**src/rtl/clock_reset_sequencer_if.sv**
```systemverilog
// Bus between the 6809 clock/reset sequencer and its consumers: memory ready and
// soft reset in, Q/E clocks, CPU reset, cycle strobe and stretch status out.
interface clock_reset_sequencer_if;
    logic soft_rst;
    logic mrdy;
    logic qclk;
    logic eclk;
    logic cpu_reset_n;
    logic ecycle_stb;
    logic stretch_active;

    modport master (
        input  soft_rst,
        input  mrdy,
        output qclk,
        output eclk,
        output cpu_reset_n,
        output ecycle_stb,
        output stretch_active
    );

    modport slave (
        output soft_rst,
        output mrdy,
        input  qclk,
        input  eclk,
        input  cpu_reset_n,
        input  ecycle_stb,
        input  stretch_active
    );
endinterface

```
**src/rtl/clock_reset_sequencer.sv**
```systemverilog
// 6809 Q/E clock generator (four master clocks per E) with CPU reset hold counter.
// Define CLKSEQ_STRETCH_EN to compile in mrdy-driven E-high stretching.
module clock_reset_sequencer #(
    parameter int RESET_ECYCLES = 16,
    parameter int STRETCH_MAX   = 32
) (
    input  logic                      clk,
    input  logic                      reset_n,
    clock_reset_sequencer_if.master   bus
);

`ifdef CLKSEQ_STRETCH_EN
    typedef enum logic [2:0] {PH0, PH1, PH2, PH3, STRETCH} state_t;
    localparam logic [7:0] STRETCH_LAST = 8'(STRETCH_MAX - 1);
    logic [7:0] scnt_q, scnt_nx;
`else
    typedef enum logic [1:0] {PH0, PH1, PH2, PH3} state_t;
    logic unused_mrdy;
    assign unused_mrdy = bus.mrdy;
`endif

    localparam logic [7:0] HOLD_LAST = 8'(RESET_ECYCLES);

    state_t     state, state_nx;
    logic       qclk_q, qclk_nx;
    logic       eclk_q, eclk_nx;
    logic       stb_q, stb_nx;
    logic       rstn_q, rstn_nx;
    logic [7:0] hold_q, hold_nx;
    logic [7:0] hold_inc;

    assign hold_inc = hold_q + 8'd1;

    always_ff @(posedge clk or negedge reset_n) begin
        if (!reset_n) begin
            state  <= PH0;
            qclk_q <= 1'b0;
            eclk_q <= 1'b0;
            stb_q  <= 1'b0;
            rstn_q <= 1'b0;
            hold_q <= '0;
`ifdef CLKSEQ_STRETCH_EN
            scnt_q <= '0;
`endif
        end else begin
            state  <= state_nx;
            qclk_q <= qclk_nx;
            eclk_q <= eclk_nx;
            stb_q  <= stb_nx;
            rstn_q <= rstn_nx;
            hold_q <= hold_nx;
`ifdef CLKSEQ_STRETCH_EN
            scnt_q <= scnt_nx;
`endif
        end
    end

    always_comb begin
        state_nx = state;
        qclk_nx  = qclk_q;
        eclk_nx  = eclk_q;
        stb_nx   = 1'b0;
        rstn_nx  = rstn_q;
        hold_nx  = hold_q;
`ifdef CLKSEQ_STRETCH_EN
        scnt_nx  = scnt_q;
`endif
        case (state)
            PH0: begin
                qclk_nx  = 1'b1;
                state_nx = PH1;
            end
            PH1: begin
                eclk_nx  = 1'b1;
                state_nx = PH2;
            end
            PH2: begin
                qclk_nx  = 1'b0;
`ifdef CLKSEQ_STRETCH_EN
                state_nx = bus.mrdy ? PH3 : STRETCH;
`else
                state_nx = PH3;
`endif
            end
`ifdef CLKSEQ_STRETCH_EN
            STRETCH: begin
                qclk_nx = 1'b0;
                eclk_nx = 1'b1;
                // Forced release keeps a stuck mrdy from freezing the CPU forever
                if (bus.mrdy || scnt_q == STRETCH_LAST) begin
                    state_nx = PH3;
                    scnt_nx  = '0;
                end else begin
                    scnt_nx  = scnt_q + 8'd1;
                end
            end
`endif
            PH3: begin
                eclk_nx  = 1'b0;
                stb_nx   = 1'b1;
                state_nx = PH0;
                if (!rstn_q && hold_q != HOLD_LAST) begin
                    hold_nx = hold_inc;
                    if (hold_inc == HOLD_LAST) rstn_nx = 1'b1;
                end
            end
            default: state_nx = PH0;
        endcase
        // Soft reset overrides a hold completing on the same edge
        if (bus.soft_rst) begin
            rstn_nx = 1'b0;
            hold_nx = '0;
        end
    end

    assign bus.qclk        = qclk_q;
    assign bus.eclk        = eclk_q;
    assign bus.cpu_reset_n = rstn_q;
    assign bus.ecycle_stb  = stb_q;
`ifdef CLKSEQ_STRETCH_EN
    assign bus.stretch_active = (state == STRETCH);
`else
    assign bus.stretch_active = 1'b0;
`endif

endmodule

```
**src/flat_wrapper.sv**
```systemverilog
// flat-port wrapper written by rule: the top's interface ports become plain ports
module clock_reset_sequencer_flat 
#(
    parameter int RESET_ECYCLES = 16,
    parameter int STRETCH_MAX   = 32
)
  (clk, reset_n, bus_soft_rst, bus_mrdy, bus_qclk, bus_eclk, bus_cpu_reset_n, bus_ecycle_stb, bus_stretch_active);
  clock_reset_sequencer_if bus_i ();
  input  logic clk;
  input  logic reset_n;
  input wire logic [$bits(bus_i.soft_rst)-1:0] bus_soft_rst;
  input wire logic [$bits(bus_i.mrdy)-1:0] bus_mrdy;
  output wire logic [$bits(bus_i.qclk)-1:0] bus_qclk;
  output wire logic [$bits(bus_i.eclk)-1:0] bus_eclk;
  output wire logic [$bits(bus_i.cpu_reset_n)-1:0] bus_cpu_reset_n;
  output wire logic [$bits(bus_i.ecycle_stb)-1:0] bus_ecycle_stb;
  output wire logic [$bits(bus_i.stretch_active)-1:0] bus_stretch_active;
  assign bus_i.soft_rst = bus_soft_rst;
  assign bus_i.mrdy = bus_mrdy;
  assign bus_qclk = bus_i.qclk;
  assign bus_eclk = bus_i.eclk;
  assign bus_cpu_reset_n = bus_i.cpu_reset_n;
  assign bus_ecycle_stb = bus_i.ecycle_stb;
  assign bus_stretch_active = bus_i.stretch_active;
  clock_reset_sequencer #(.RESET_ECYCLES(RESET_ECYCLES), .STRETCH_MAX(STRETCH_MAX)) u_core (.clk(clk), .reset_n(reset_n), .bus(bus_i));
endmodule
```
**config.mk**
```make
export PLATFORM = asap7
export DESIGN_NAME = clock_reset_sequencer_flat
export DESIGN_NICKNAME = d
export VERILOG_FILES = /design/src/rtl/clock_reset_sequencer_if.sv /design/src/rtl/clock_reset_sequencer.sv /design/src/flat_wrapper.sv
export SDC_FILE = /design/constraint.sdc
export NUM_CORES = 1
export LEC_CHECK = 0
export CORE_AREA = 1 1 5.2 5.4
export CORNER = BC
export DETAILED_ROUTE_END_ITERATION = 16
export DIE_AREA = 0 0 6.2 6.4
export DONT_BUFFER_PORTS = 1
export GPL_ROUTABILITY_DRIVEN = 1
export PLACE_DENSITY = 0.76
export SYNTH_ARGS = -nofsm -noshare
export SYNTH_HDL_FRONTEND = slang
export SYNTH_SLANG_ARGS = --single-unit
```
**constraint.sdc**
```tcl
# times in ps, capacitances in fF
create_clock -name clk -period 298 [get_ports clk]
set_input_delay 59.6 -clock clk [delete_from_list [all_inputs] [get_ports clk]]
set_output_delay 59.6 -clock clk [all_outputs]
set_load 0.5 [all_outputs]
```
==> results of run 1 <==
[path summary, 6_finish.rpt]
check	start	to	slack, ps	depth (start not counted)
worst max-delay path	u_core.hold_q[0]$_DFFE_PN0P_	u_core.hold_q[7]$_DFFE_PN0P_	110	4
worst min-delay path	reset_n	u_core.bus.eclk$_DFFE_PN0P_	8	0
worst max register to register	u_core.hold_q[0]$_DFFE_PN0P_	u_core.hold_q[7]$_DFFE_PN0P_	110	4
worst min register to register	u_core.state[0]$_DFF_PN0_	u_core.state[0]$_DFF_PN0_	44	0
max in group asynchronous	reset_n	u_core.hold_q[5]$_DFFE_PN0P_	278	0
min in group clk	bus_soft_rst	u_core.hold_q[0]$_DFFE_PN0P_	19	1
[stage by stage]
stage / cell area [um^2] / setup slack (ps) / utilization, %
finish: 11.75 / 110.3 / 65.42
global route: 11.75 / 106.9 / 65.42
CTS: 11.75 / 110.9 / 65.42
detailed placement: 11.36 / 113.9 / 63.23
global placement: 11.36 / 114.7 / 63.23
floorplan: 10.50 / 119.2 / -
[layout make-up]
cell class              instances  area [um^2]
well taps                      32       0.9331
tie cells                      15       0.6561
clock buffers                   4       0.3937
inverters                      12       0.5540
flip-flops and latches         14        5.307
multi-input cells              36        3.907
fillers                       101        6.211
[report_power, final]
| group | internal (mW) | leakage (nW) | switching [mW] |
|---|---|---|---|
| Combinational | 0.000312 | 3.40 | 0.00251 |
| Clock | 0.0286 | 0.283 | 0.0224 |
| Sequential | 0.0434 | 1.49 | 0.000632 |
[worst register-to-register path, delay by kind of cell, from the launching register on]
kind | cells | stage delay, ps
DFF | 1 | 57
and+or+nand+nor | 3 | 91
xor gates and xnor gates | 1 | 27
[cell families (layout without fill, tap and decap cells)]
logic type                Yosys count  in the layout  share of synthesized area [%]
and+or+nand+nor                    26             26                          25.84
AOI/OAI and AO/OA                   5              5                          5.433
other                               2             15                         0.8811
buffers and inverters              13             16                          6.314
DFF                                14             14                          53.45
xor gates and xnor gates            5              5                          8.076
[per-layer routing]
metal  part of all wire, %  track usage (%)  vias to the layer above  wire length (um)
M1                       -                -                      233                 -
M6                       0                0                        0                 0
M7                       0                0                        -                 0
M3                      49            8.507                       25                65
M2                      37            10.12                      350                49
M5                     6.0            2.916                        0                 8
M4                     7.5            1.816                        9                10
[sequential cells by signal, indices dropped and copies added, names as in the netlist]
signal,flops
u_core.state,2
u_core.bus.qclk,1
u_core.hold_q,8
u_core.bus.cpu_reset_n,1
u_core.bus.eclk,1
u_core.bus.ecycle_stb,1
[layout by cell type (no fill, tap or decap), drive strengths merged]
cell / count
AND3: 4
AND5: 1
TIEHI: 14
AO21: 3
OR5: 4
NAND2: 2
XNOR2: 2
OA21: 1
OR2: 1
DFFASRHQN: 14
OR3: 2
BUF: 4
NOR2: 1
XOR2: 3
AND4: 2
OR4: 3
AND2: 6
INV: 12
AOI211: 1
TIELO: 1
==> results.md, run 1 <==
- Final min period: 187.7 ps
- Worst path top cell family by delay: simple AND/OR/NAND/NOR gates
- Clock tree buffer depth: 2
- RePlAce Congestion: 0.4902
- First-pass GRT wire length: 228 um
- Vias in the first global route: 533
- Antenna diodes: 0
- DRC Markers: 0
- Static Leak: 5.168 nW
- Slew Viols, Final: 0
- Antenna Nets Post-Route: 0
- Final period util: 62.98%
- Fin Setup TNS: 0 ps
- Kind of end point of the critical path: flip-flop
- Pin count of the biggest net entering global routing: 15
- Row cnt: 16
- Max-Cap Viols: 0
- Inserted Clock Buffers: 3
- Relative slew slack: 86.56%
- Root buffer cell: BUFx2
- Area share of the largest cell type after synthesis: 53.45%
- Final setup violation count: 0
- Iteration-0 DRC Markers: 0
- Yosys top cell by area: DFFASRHQNx1
- Final WL: 133 um
- Seq cells post-synth: 14
- CP Buf/Inv Count: 0
- Gr ovfl total: 0
- Status: complete, no violations
- Netlist Area Pre-Place: 9.929 um^2
- Setup bufs post-CTS: 0
- WP data arrival: 206 ps
- Clk slew on worst S/H paths: 18 ps
- Die ar.: 39.68 um^2
- Final Non-Filler Cells: 113
- Die Ht: 6.400 um
- Count leader, synth: DFFASRHQNx1
- DP Cell Count: 109
- Core area: 17.96 um^2
- Die width: 6.200 um
- Register area share after synthesis: 53.45%
- Initial cell density of the core: 55.27%
- Critical path class: flip-flop to flip-flop
- Top_reg_cell synth: DFFASRHQNx1
- Top post-synthesis cells by area: DFFASRHQNx1, XOR2x2, OR5x1
- Pwr dens: 8325 nW/um^2
- Fraction of layout cells with a size suffix above 1: 24.69%
- CP max stage delay: 57 ps
- Htree depth: 1
- All-layer global routing usage: 4.688%
- Most numerous cell on the critical path: OR5x1
- RSZ-0062 raised after global routing: false
- Post-CTS Hold Fix Bufs: 0
- Num Clock Sinks: 14
- WP data required: 316 ps
- Total number of yosys warnings: 1
- Async SR Flop Fraction: 100.0%
- Slowest cell on crit path: DFFASRHQNx1
- Distinct cell type count after synthesis: 23
- Overall Power: 0.09784 mW
- Top post-synthesis cells by count: DFFASRHQNx1, INVx1, AND2x2
- Setup Skew: 1.936 ps
- Port buffer count: 0
- Worst-Margin Slew: 43.01 ps
- Area Overhead vs Synth: 18.36%
- I/O pins: 9
- Fmax: 5328 MHz
- Max VDD drop: 2226 uV
- HPWL Detailed: 100.2 um
- Cells after synthesis: 65
- Drt via density: 5.460
- Final #Nets: 86
- WL per Instance: 1.177 um
- Syn_area_per_cell: 0.1528 um^2
- Post_cts resized: 0
- Worst Hold Slack: 7.863 ps
- Startpoint Class: flip-flop
- CTS tree: built
- Skew-Pair Late Insertion Delay: 31 ps
- Via count: 617
- Largest fanout on the critical path: 7
- Crit-path cells: OR5x1 -> OR5x1 -> XOR2x2 -> AND2x4
- DR pass1 iterations: 1
- Final hold vios: 0
- HP Class: primary input to async pin
No activity file was read; power rests on OpenSTA's default activity.
==> inputs of run 2 (changes only) <==
- CORE_AREA: 1 1 5.2 5.4 -> 1 1 5.5 5.7
- DIE_AREA: 0 0 6.2 6.4 -> 0 0 6.5 6.7
- PLACE_DENSITY: 0.76 -> 0.7
- clock period: 298 -> 170 ps (I/O delays scaled with it)
==> run 2 against run 1 <==
Effect of this change:
- critical path depth did not move
- combinational power grew to 3.6 times the previous value
- sequential cell count unchanged
- cell area grew 8.4%
- non-clock buffer count rose by 11
- largest cell class unchanged
- the flow now finishes with violations (negative setup slack)
- maximum frequency increased by 9.5%
- hold slack worse by 3.3 ps
==> results.md, run 2 (synthesis results as in run 1) <==
- Status: finished, violations left (was complete, no violations)
- Failing checks: negative setup slack
- Gr ovfl total: 0 (unchanged)
- Final min period: 171.4 ps (was 187.7 ps)
- Skew-Pair Late Insertion Delay: 31 ps (about the same)
- Die Ht: 6.700 um (was 6.400 um)
- Fmax: 5833 MHz (was 5328 MHz)
- Max VDD drop: 4534 uV (was 2226 uV)
- M3 routed WL: 68 um (was 65 um)
- PnR worst setup slack: -1.436 ps (was 110.3 ps)
- Most frequent cells in the layout: DFFASRHQNx1, TIEHIx1, INVx1 (unchanged)
- Largest registers: u_core.hold_q x8, u_core.state x2 (unchanged)
- Startpoint Class: flip-flop (unchanged)
- WL M2: 51 um (was 49 um)
- DRC Markers: 0 (unchanged)
- Final Non-Filler Cells: 126 (was 113)
- Slew Viols, Final: 0 (unchanged)
- Pwr dens: 13820 nW/um^2 (was 8325 nW/um^2)
- Die width: 6.500 um (was 6.200 um)
- HP Class: primary input to async pin (unchanged)
- Inserted Clock Buffers: 3 (unchanged)
- Max-Cap Viols: 0 (unchanged)
- Reg area: 5.307 um^2 (unchanged)
- Layout fillers: 117 (was 101)
- Core area: 20.32 um^2 (was 17.96 um^2)
- Fraction of layout cells with a size suffix above 1: 33.70% (was 24.69%)
- Final setup violation count: 1 (was 0)
- Highest routed layer: M5 (unchanged)
- CTS tree: built (unchanged)
- Worst-Margin Slew: 42.64 ps (was 43.01 ps)
- DP Cell Count: 117 (was 109)
- RePlAce Congestion: 0.4585 (was 0.4902)
- Root buffer cell: BUFx2 (unchanged)
- Largest fanout on the critical path: 4 (was 7)
- Top reg by flops: u_core.hold_q (unchanged)
- All-layer global routing usage: 4.687% (was 4.688%)
- Area Overhead vs Synth: 28.34% (was 18.36%)
- Setup Skew: 1.804 ps (was 1.936 ps)
- Final hold vios: 0 (unchanged)
- WL per Instance: 1.127 um (was 1.177 um)
- Max FFs per register: 8 (unchanged)
- Drt via density: 5.230 (was 5.460)
- Num Clock Sinks: 14 (unchanged)
- Clk slew on worst S/H paths: 18 ps (about the same)
- Iteration-0 DRC Markers: 15 (was 0)
- Worst slack, placed: -7.438 ps (was 113.9 ps)
- Overall Power: 0.1761 mW (was 0.09784 mW)
- First-pass GRT wire length: 251 um (was 228 um)
- Final WL: 142 um (was 133 um)
- Htree depth: 1 (unchanged)
- Port buffer count: 0 (unchanged)
- Antenna diodes: 0 (unchanged)
- Pin count of the biggest net entering global routing: 15 (unchanged)
- Cell area after layout: 12.74 um^2 (was 11.75 um^2)
- Vias in the first global route: 612 (was 533)
- Via count: 659 (was 617)
- Fin util: 62.70% (was 65.42%)
- Fin Setup TNS: -1.436 ps (was 0 ps)
- I/O pins: 9 (unchanged)
- Clock tree buffer depth: 2 (unchanged)
- Antenna Nets Post-Route: 0 (unchanged)
- Critical path class: flip-flop to flip-flop (unchanged)
- HPWL Detailed: 110.4 um (was 100.2 um)
- Row cnt: 17 (was 16)
- Worst Hold Slack: 4.550 ps (was 7.863 ps)
- Cell Area, Placed: 11.94 um^2 (was 11.36 um^2)
- DR pass1 iterations: 2 (was 1)
- Static Leak: 6.550 nW (was 5.168 nW)
- M4 WL: 12 um (was 10 um)
- Initial cell density of the core: 48.85% (was 55.27%)
- Multi-input gate area: 3.907 um^2 (unchanged)
- WP data required: 188 ps (was 316 ps)
- Final period util: 100.8% (was 62.98%)
- Relative slew slack: 86.68% (was 86.56%)
- WP data arrival: 190 ps (was 206 ps)
- Die ar.: 43.55 um^2 (was 39.68 um^2)
- Kind of end point of the critical path: flip-flop (unchanged)
- Final #Nets: 97 (was 86)
- RSZ-0062 raised after global routing: true (was false)
[run 2: path summary, 6_finish.rpt]
path | from | endpoint | slack [ps] | cells past startpoint
max | u_core.hold_q[2]$_DFFE_PN0P_ | u_core.hold_q[7]$_DFFE_PN0P_ | -1 | 4
min | reset_n | u_core.bus.qclk$_DFFE_PN0P_ | 5 | 1
max reg2reg | u_core.hold_q[2]$_DFFE_PN0P_ | u_core.hold_q[7]$_DFFE_PN0P_ | -1 | 4
min reg2reg | u_core.bus.qclk$_DFFE_PN0P_ | u_core.bus.qclk$_DFFE_PN0P_ | 47 | 2
max in group asynchronous | reset_n | u_core.hold_q[5]$_DFFE_PN0P_ | 156 | 1
min in group clk | bus_soft_rst | u_core.hold_q[0]$_DFFE_PN0P_ | 8 | 2
[run 2: where the power goes]
part,internal [mW],switching [mW]
combinational,0.00219,0.00797
sequential,0.0760,0.000417
clock,0.0501,0.0394
[run 2: area by class of cell]
type | instances | share of cell area, %
Clock buffer | 4 | 3.089
Inverter | 12 | 4.348
Multi-Input combinational cell | 36 | 30.66
Sequential cell | 14 | 41.65
Tap cell | 34 | 7.780
Tie cell | 15 | 5.149
Timing Repair Buffer | 11 | 7.323
[run 2: per-layer routing]
metal	global-route usage [%]	up-vias
M7	0	-
M6	0	0
M5	2.872	0
M4	1.944	14
M3	9.278	42
M2	9.091	348
M1	-	255
[run 2: critical path: stages, from the launching register on]
cell         delay [ps]
DFFASRHQNx1          50
OR5x1                35
OR5x1                34
XOR2x2               26
AND2x4               13
[run 2: what timing repair did]
action / 4_1_cts / 5_1_grt
hold buffers: 2 / 0
setup endpoints to repair: 2 / 3
setup buffers: 2 / 1
pin swaps: 1 / 4
hold endpoints to repair: 16 / 0
resized for setup: 0 / 0
==> inputs of run 3 (changes only) <==
- ABC_AREA: default -> 1
- CORE_AREA: 1 1 5.5 5.7 -> 1 1 6 6.2
- DIE_AREA: 0 0 6.5 6.7 -> 0 0 7 7.2
- PLACE_DENSITY: 0.7 -> 0.73
==> run 3 against run 2 <==
Effect of this change:
- the run now ends clean
- clock-buffer cell count is the same
- sequential share of layout area shrank 7.4 points
- cell area grew 22%
- register-to-register slack gained 18 ps
- critical path depth grew 3
- final cell count grew 21%
- clock skew grew 0.31 ps
- maximum frequency grew 12%
- synthesized area grew 30%
- setup slack gained 18 ps
==> results.md, run 3 <==
- Status: complete, no violations (was finished, violations left)
- Count leader, synth: DFFASRHQNx1 (unchanged)
- Clock tree buffer depth: 2 (unchanged)
- RSZ-0062 raised after global routing: false (was true)
- RePlAce Congestion: 0.4961 (was 0.4585)
- HP Class: primary input to flip-flop (was primary input to async pin)
- Final #Nets: 121 (was 97)
- Max FFs per register: 8 (unchanged)
- Syn_area_per_cell: 0.1415 um^2 (was 0.1528 um^2)
- Top post-synthesis cells by area: DFFASRHQNx1, NAND2x1, AOI21x1 (was DFFASRHQNx1, XOR2x2, OR5x1)
- Final period util: 90.03% (was 100.8%)
- Most frequent cells in the layout: DFFASRHQNx1, TIEHIx1, INVx1 (unchanged)
- Iteration-0 DRC Markers: 12 (was 15)
- Clk slew on worst S/H paths: 18 ps (about the same)
- Gr ovfl total: 0 (unchanged)
- HPWL Detailed: 152 um (was 110.4 um)
- Row cnt: 18 (was 17)
- Relative slew slack: 78.50% (was 86.68%)
- Largest family of logic cells by synthesized area: simple AND/OR/NAND/NOR gates (unchanged)
- Top_reg_cell synth: DFFASRHQNx1 (unchanged)
- Hold path depth: 2
- Via count: 805 (was 659)
- Antenna Nets Post-Route: 0 (unchanged)
- Final WL: 187 um (was 142 um)
- Setup bufs post-CTS: 0 (was 2)
- DRC Markers: 0 (unchanged)
- Most Crowded Layer GR: M3 (unchanged)
- Cell area after layout: 15.51 um^2 (was 12.74 um^2)
- Critical path class: flip-flop to flip-flop (unchanged)
- First-pass GRT wire length: 338 um (was 251 um)
- Area Overhead vs Synth: 20.50% (was 28.34%)
- Die width: 7 um (was 6.500 um)
- GR Util M3: 11.62% (was 9.278%)
- Largest fanout on the critical path: 6 (was 4)
- WP data required: 190 ps (was 188 ps)
- Worst-Margin Slew: 68.81 ps (was 42.64 ps)
- Layout fillers: 138 (was 117)
- Cells after synthesis: 91 (was 65)
- Startpoint Class: flip-flop (unchanged)
- Largest registers: u_core.hold_q x8, u_core.state x2 (unchanged)
- Post-synthesis simple-gate area fraction: 29.67% (was 25.84%)
- Yosys top cell by area: DFFASRHQNx1 (unchanged)
- M2 GRT Util: 10.25% (was 9.091%)
- Final setup violation count: 0 (was 1)
- M4 usage: 1.557% (was 1.944%)
- Initial cell density of the core: 53.32% (was 48.85%)
- Crit Reg-Reg Startpoint: u_core.hold_q[4]$_DFFE_PN0P_ (was u_core.hold_q[2]$_DFFE_PN0P_)
- Fin util: 64.25% (was 62.70%)
- Max VDD drop: 5857 uV (was 4534 uV)
- Htree depth: 1 (unchanged)
- Seq cells post-synth: 14 (unchanged)
- Overall Power: 0.1827 mW (was 0.1761 mW)
- Adder-Cell Fraction of Synth Area: 0% (unchanged)
- Pin count of the biggest net entering global routing: 15 (unchanged)
- Top post-synthesis cells by count: DFFASRHQNx1, INVx1, NAND2x1 (was DFFASRHQNx1, INVx1, AND2x2)
- Slew Viols, Final: 0 (unchanged)
- Worst r2r path cells: 7 (was 4)
- Area share of the largest cell type after synthesis: 41.22% (was 53.45%)
- Inserted Clock Buffers: 3 (unchanged)
- Kind of end point of the critical path: flip-flop (unchanged)
- Die ar.: 50.40 um^2 (was 43.55 um^2)
- Final hold vios: 0 (unchanged)
- Vias in the first global route: 816 (was 612)
- Core area: 24.14 um^2 (was 20.32 um^2)
- Fin Setup TNS: 0 ps (was -1.436 ps)
- DR pass1 iterations: 2 (unchanged)
- Setup Skew: 2.111 ps (was 1.804 ps)
- XOR/XNOR Fraction of Synth Area: 2.605% (was 8.076%)
- WL per Instance: 1.230 um (was 1.127 um)
- CP Launch Point: u_core.hold_q[4]$_DFFE_PN0P_ (was u_core.hold_q[2]$_DFFE_PN0P_)
- Pwr dens: 11780 nW/um^2 (was 13820 nW/um^2)
- Post-synthesis compound-gate area fraction: 16.76% (was 5.433%)
- Netlist Area Pre-Place: 12.87 um^2 (was 9.929 um^2)
- Reg area: 5.307 um^2 (unchanged)
- Static Leak: 7.824 nW (was 6.550 nW)
- Top reg by flops: u_core.hold_q (unchanged)
- Max-Cap Viols: 0 (unchanged)
- Register area share after synthesis: 41.22% (was 53.45%)
- Multi-input gate area: 6.313 um^2 (was 3.907 um^2)
- Final min period: 153.1 ps (was 171.4 ps)
- Skew-Pair Late Insertion Delay: 32 ps (was 31 ps)
- Hold Crit Start: bus_soft_rst
- Antenna diodes: 0 (unchanged)
- Die Ht: 7.200 um (was 6.700 um)
- Num Clock Sinks: 14 (unchanged)
- Total number of yosys warnings: 1 (unchanged)
- Port buffer count: 0 (unchanged)
- Distinct cell type count after synthesis: 22 (was 23)
- WP data arrival: 173 ps (was 190 ps)
- Fraction of layout cells with a size suffix above 1: 22.41% (was 33.70%)
- Drt via density: 5.296 (was 5.230)
- Root buffer cell: BUFx2 (unchanged)
- Fmax: 6534 MHz (was 5833 MHz)
- CTS tree: built (unchanged)
- Worst Hold Slack: 3.948 ps (was 4.550 ps)
- I/O pins: 9 (unchanged)
- Cell Area, Placed: 14.97 um^2 (was 11.94 um^2)
- All-layer global routing usage: 5.434% (was 4.687%)
- Async SR Flop Fraction: 100.0% (unchanged)
==> run 3: changes by cell type in the layout (fill, tap and decap cells not counted), moves of 3 or more <==
cell | before | now
AND2x2 | 5 | 1
AND3x1 | 4 | 0
AOI21x1 | 0 | 8
INVx1 | 10 | 13
NAND2x1 | 2 | 11
NAND3x1 | 0 | 5
NOR2x1 | 1 | 9
NOR3x1 | 0 | 4
OAI21x1 | 0 | 8
OR5x1 | 4 | 0
==> run 3: path summary, 6_finish.rpt <==
check                                                to  slack, ps
setup / recovery           u_core.hold_q[6]$_DFFE_PN0P_         17
hold / removal             u_core.hold_q[3]$_DFFE_PN0P_          4
setup reg to reg           u_core.hold_q[6]$_DFFE_PN0P_         17
hold reg to reg             u_core.bus.eclk$_DFFE_PN0P_         39
max in group asynchronous  u_core.hold_q[7]$_DFFE_PN0P_        155
min in group asynchronous     u_core.state[0]$_DFF_PN0_          4
==> run 3: layout make-up <==
type,count,share of cell area (%)
tie cells,15,4.229
repair buffers,13,7.143
inverters,15,4.417
flip-flops and latches,14,34.21
multi-input cells,55,40.70
clock buffers,4,2.538
well taps,36,6.767
==> run 3: cells by family (layout without fill, tap and decap cells) <==
group	Yosys count	after routing
simple gates	34	34
buf+inv	20	32
compound gates	19	19
flops	14	14
other cells	2	15
xor+xnor	2	2
==> run 3: layer usage <==
metal	wire length (um)	share of wire, %
M4	10	5.3
M3	93	50
M5	13	7.0
M7	0	0
M6	0	0
M2	70	37
==> run 3: power by group <==
group	internal (mW)	leakage (nW)	switching, mW
clock network	0.0501	0.283	0.0407
registers	0.0760	1.49	0.000698
logic	0.00376	6.06	0.0114
==> run 3: critical path, cell delays in order, from the launching register on <==
cell and delay, ps:
DFFASRHQNx1 47, BUFx3 22, NOR2x1 10, NAND2x1 12
INVx1 14, NAND2x1 14, OAI21x1 9, AOI21x1 12
==> run 3: what timing repair did <==
item	CTS	global route
hold endpoints to repair	17	0
endpoints found under the setup margin	0	0
gates resized for setup	0	0
hold buffers	2	0
==> run 3: through the flow <==
stage                     instances  worst slack [ps]
after global routing            152             11.05
after CTS                       152             17.69
after global placement          146             20.01
after detailed placement        146             19.43
after floorplan                 104             9.495
final                           152             16.95
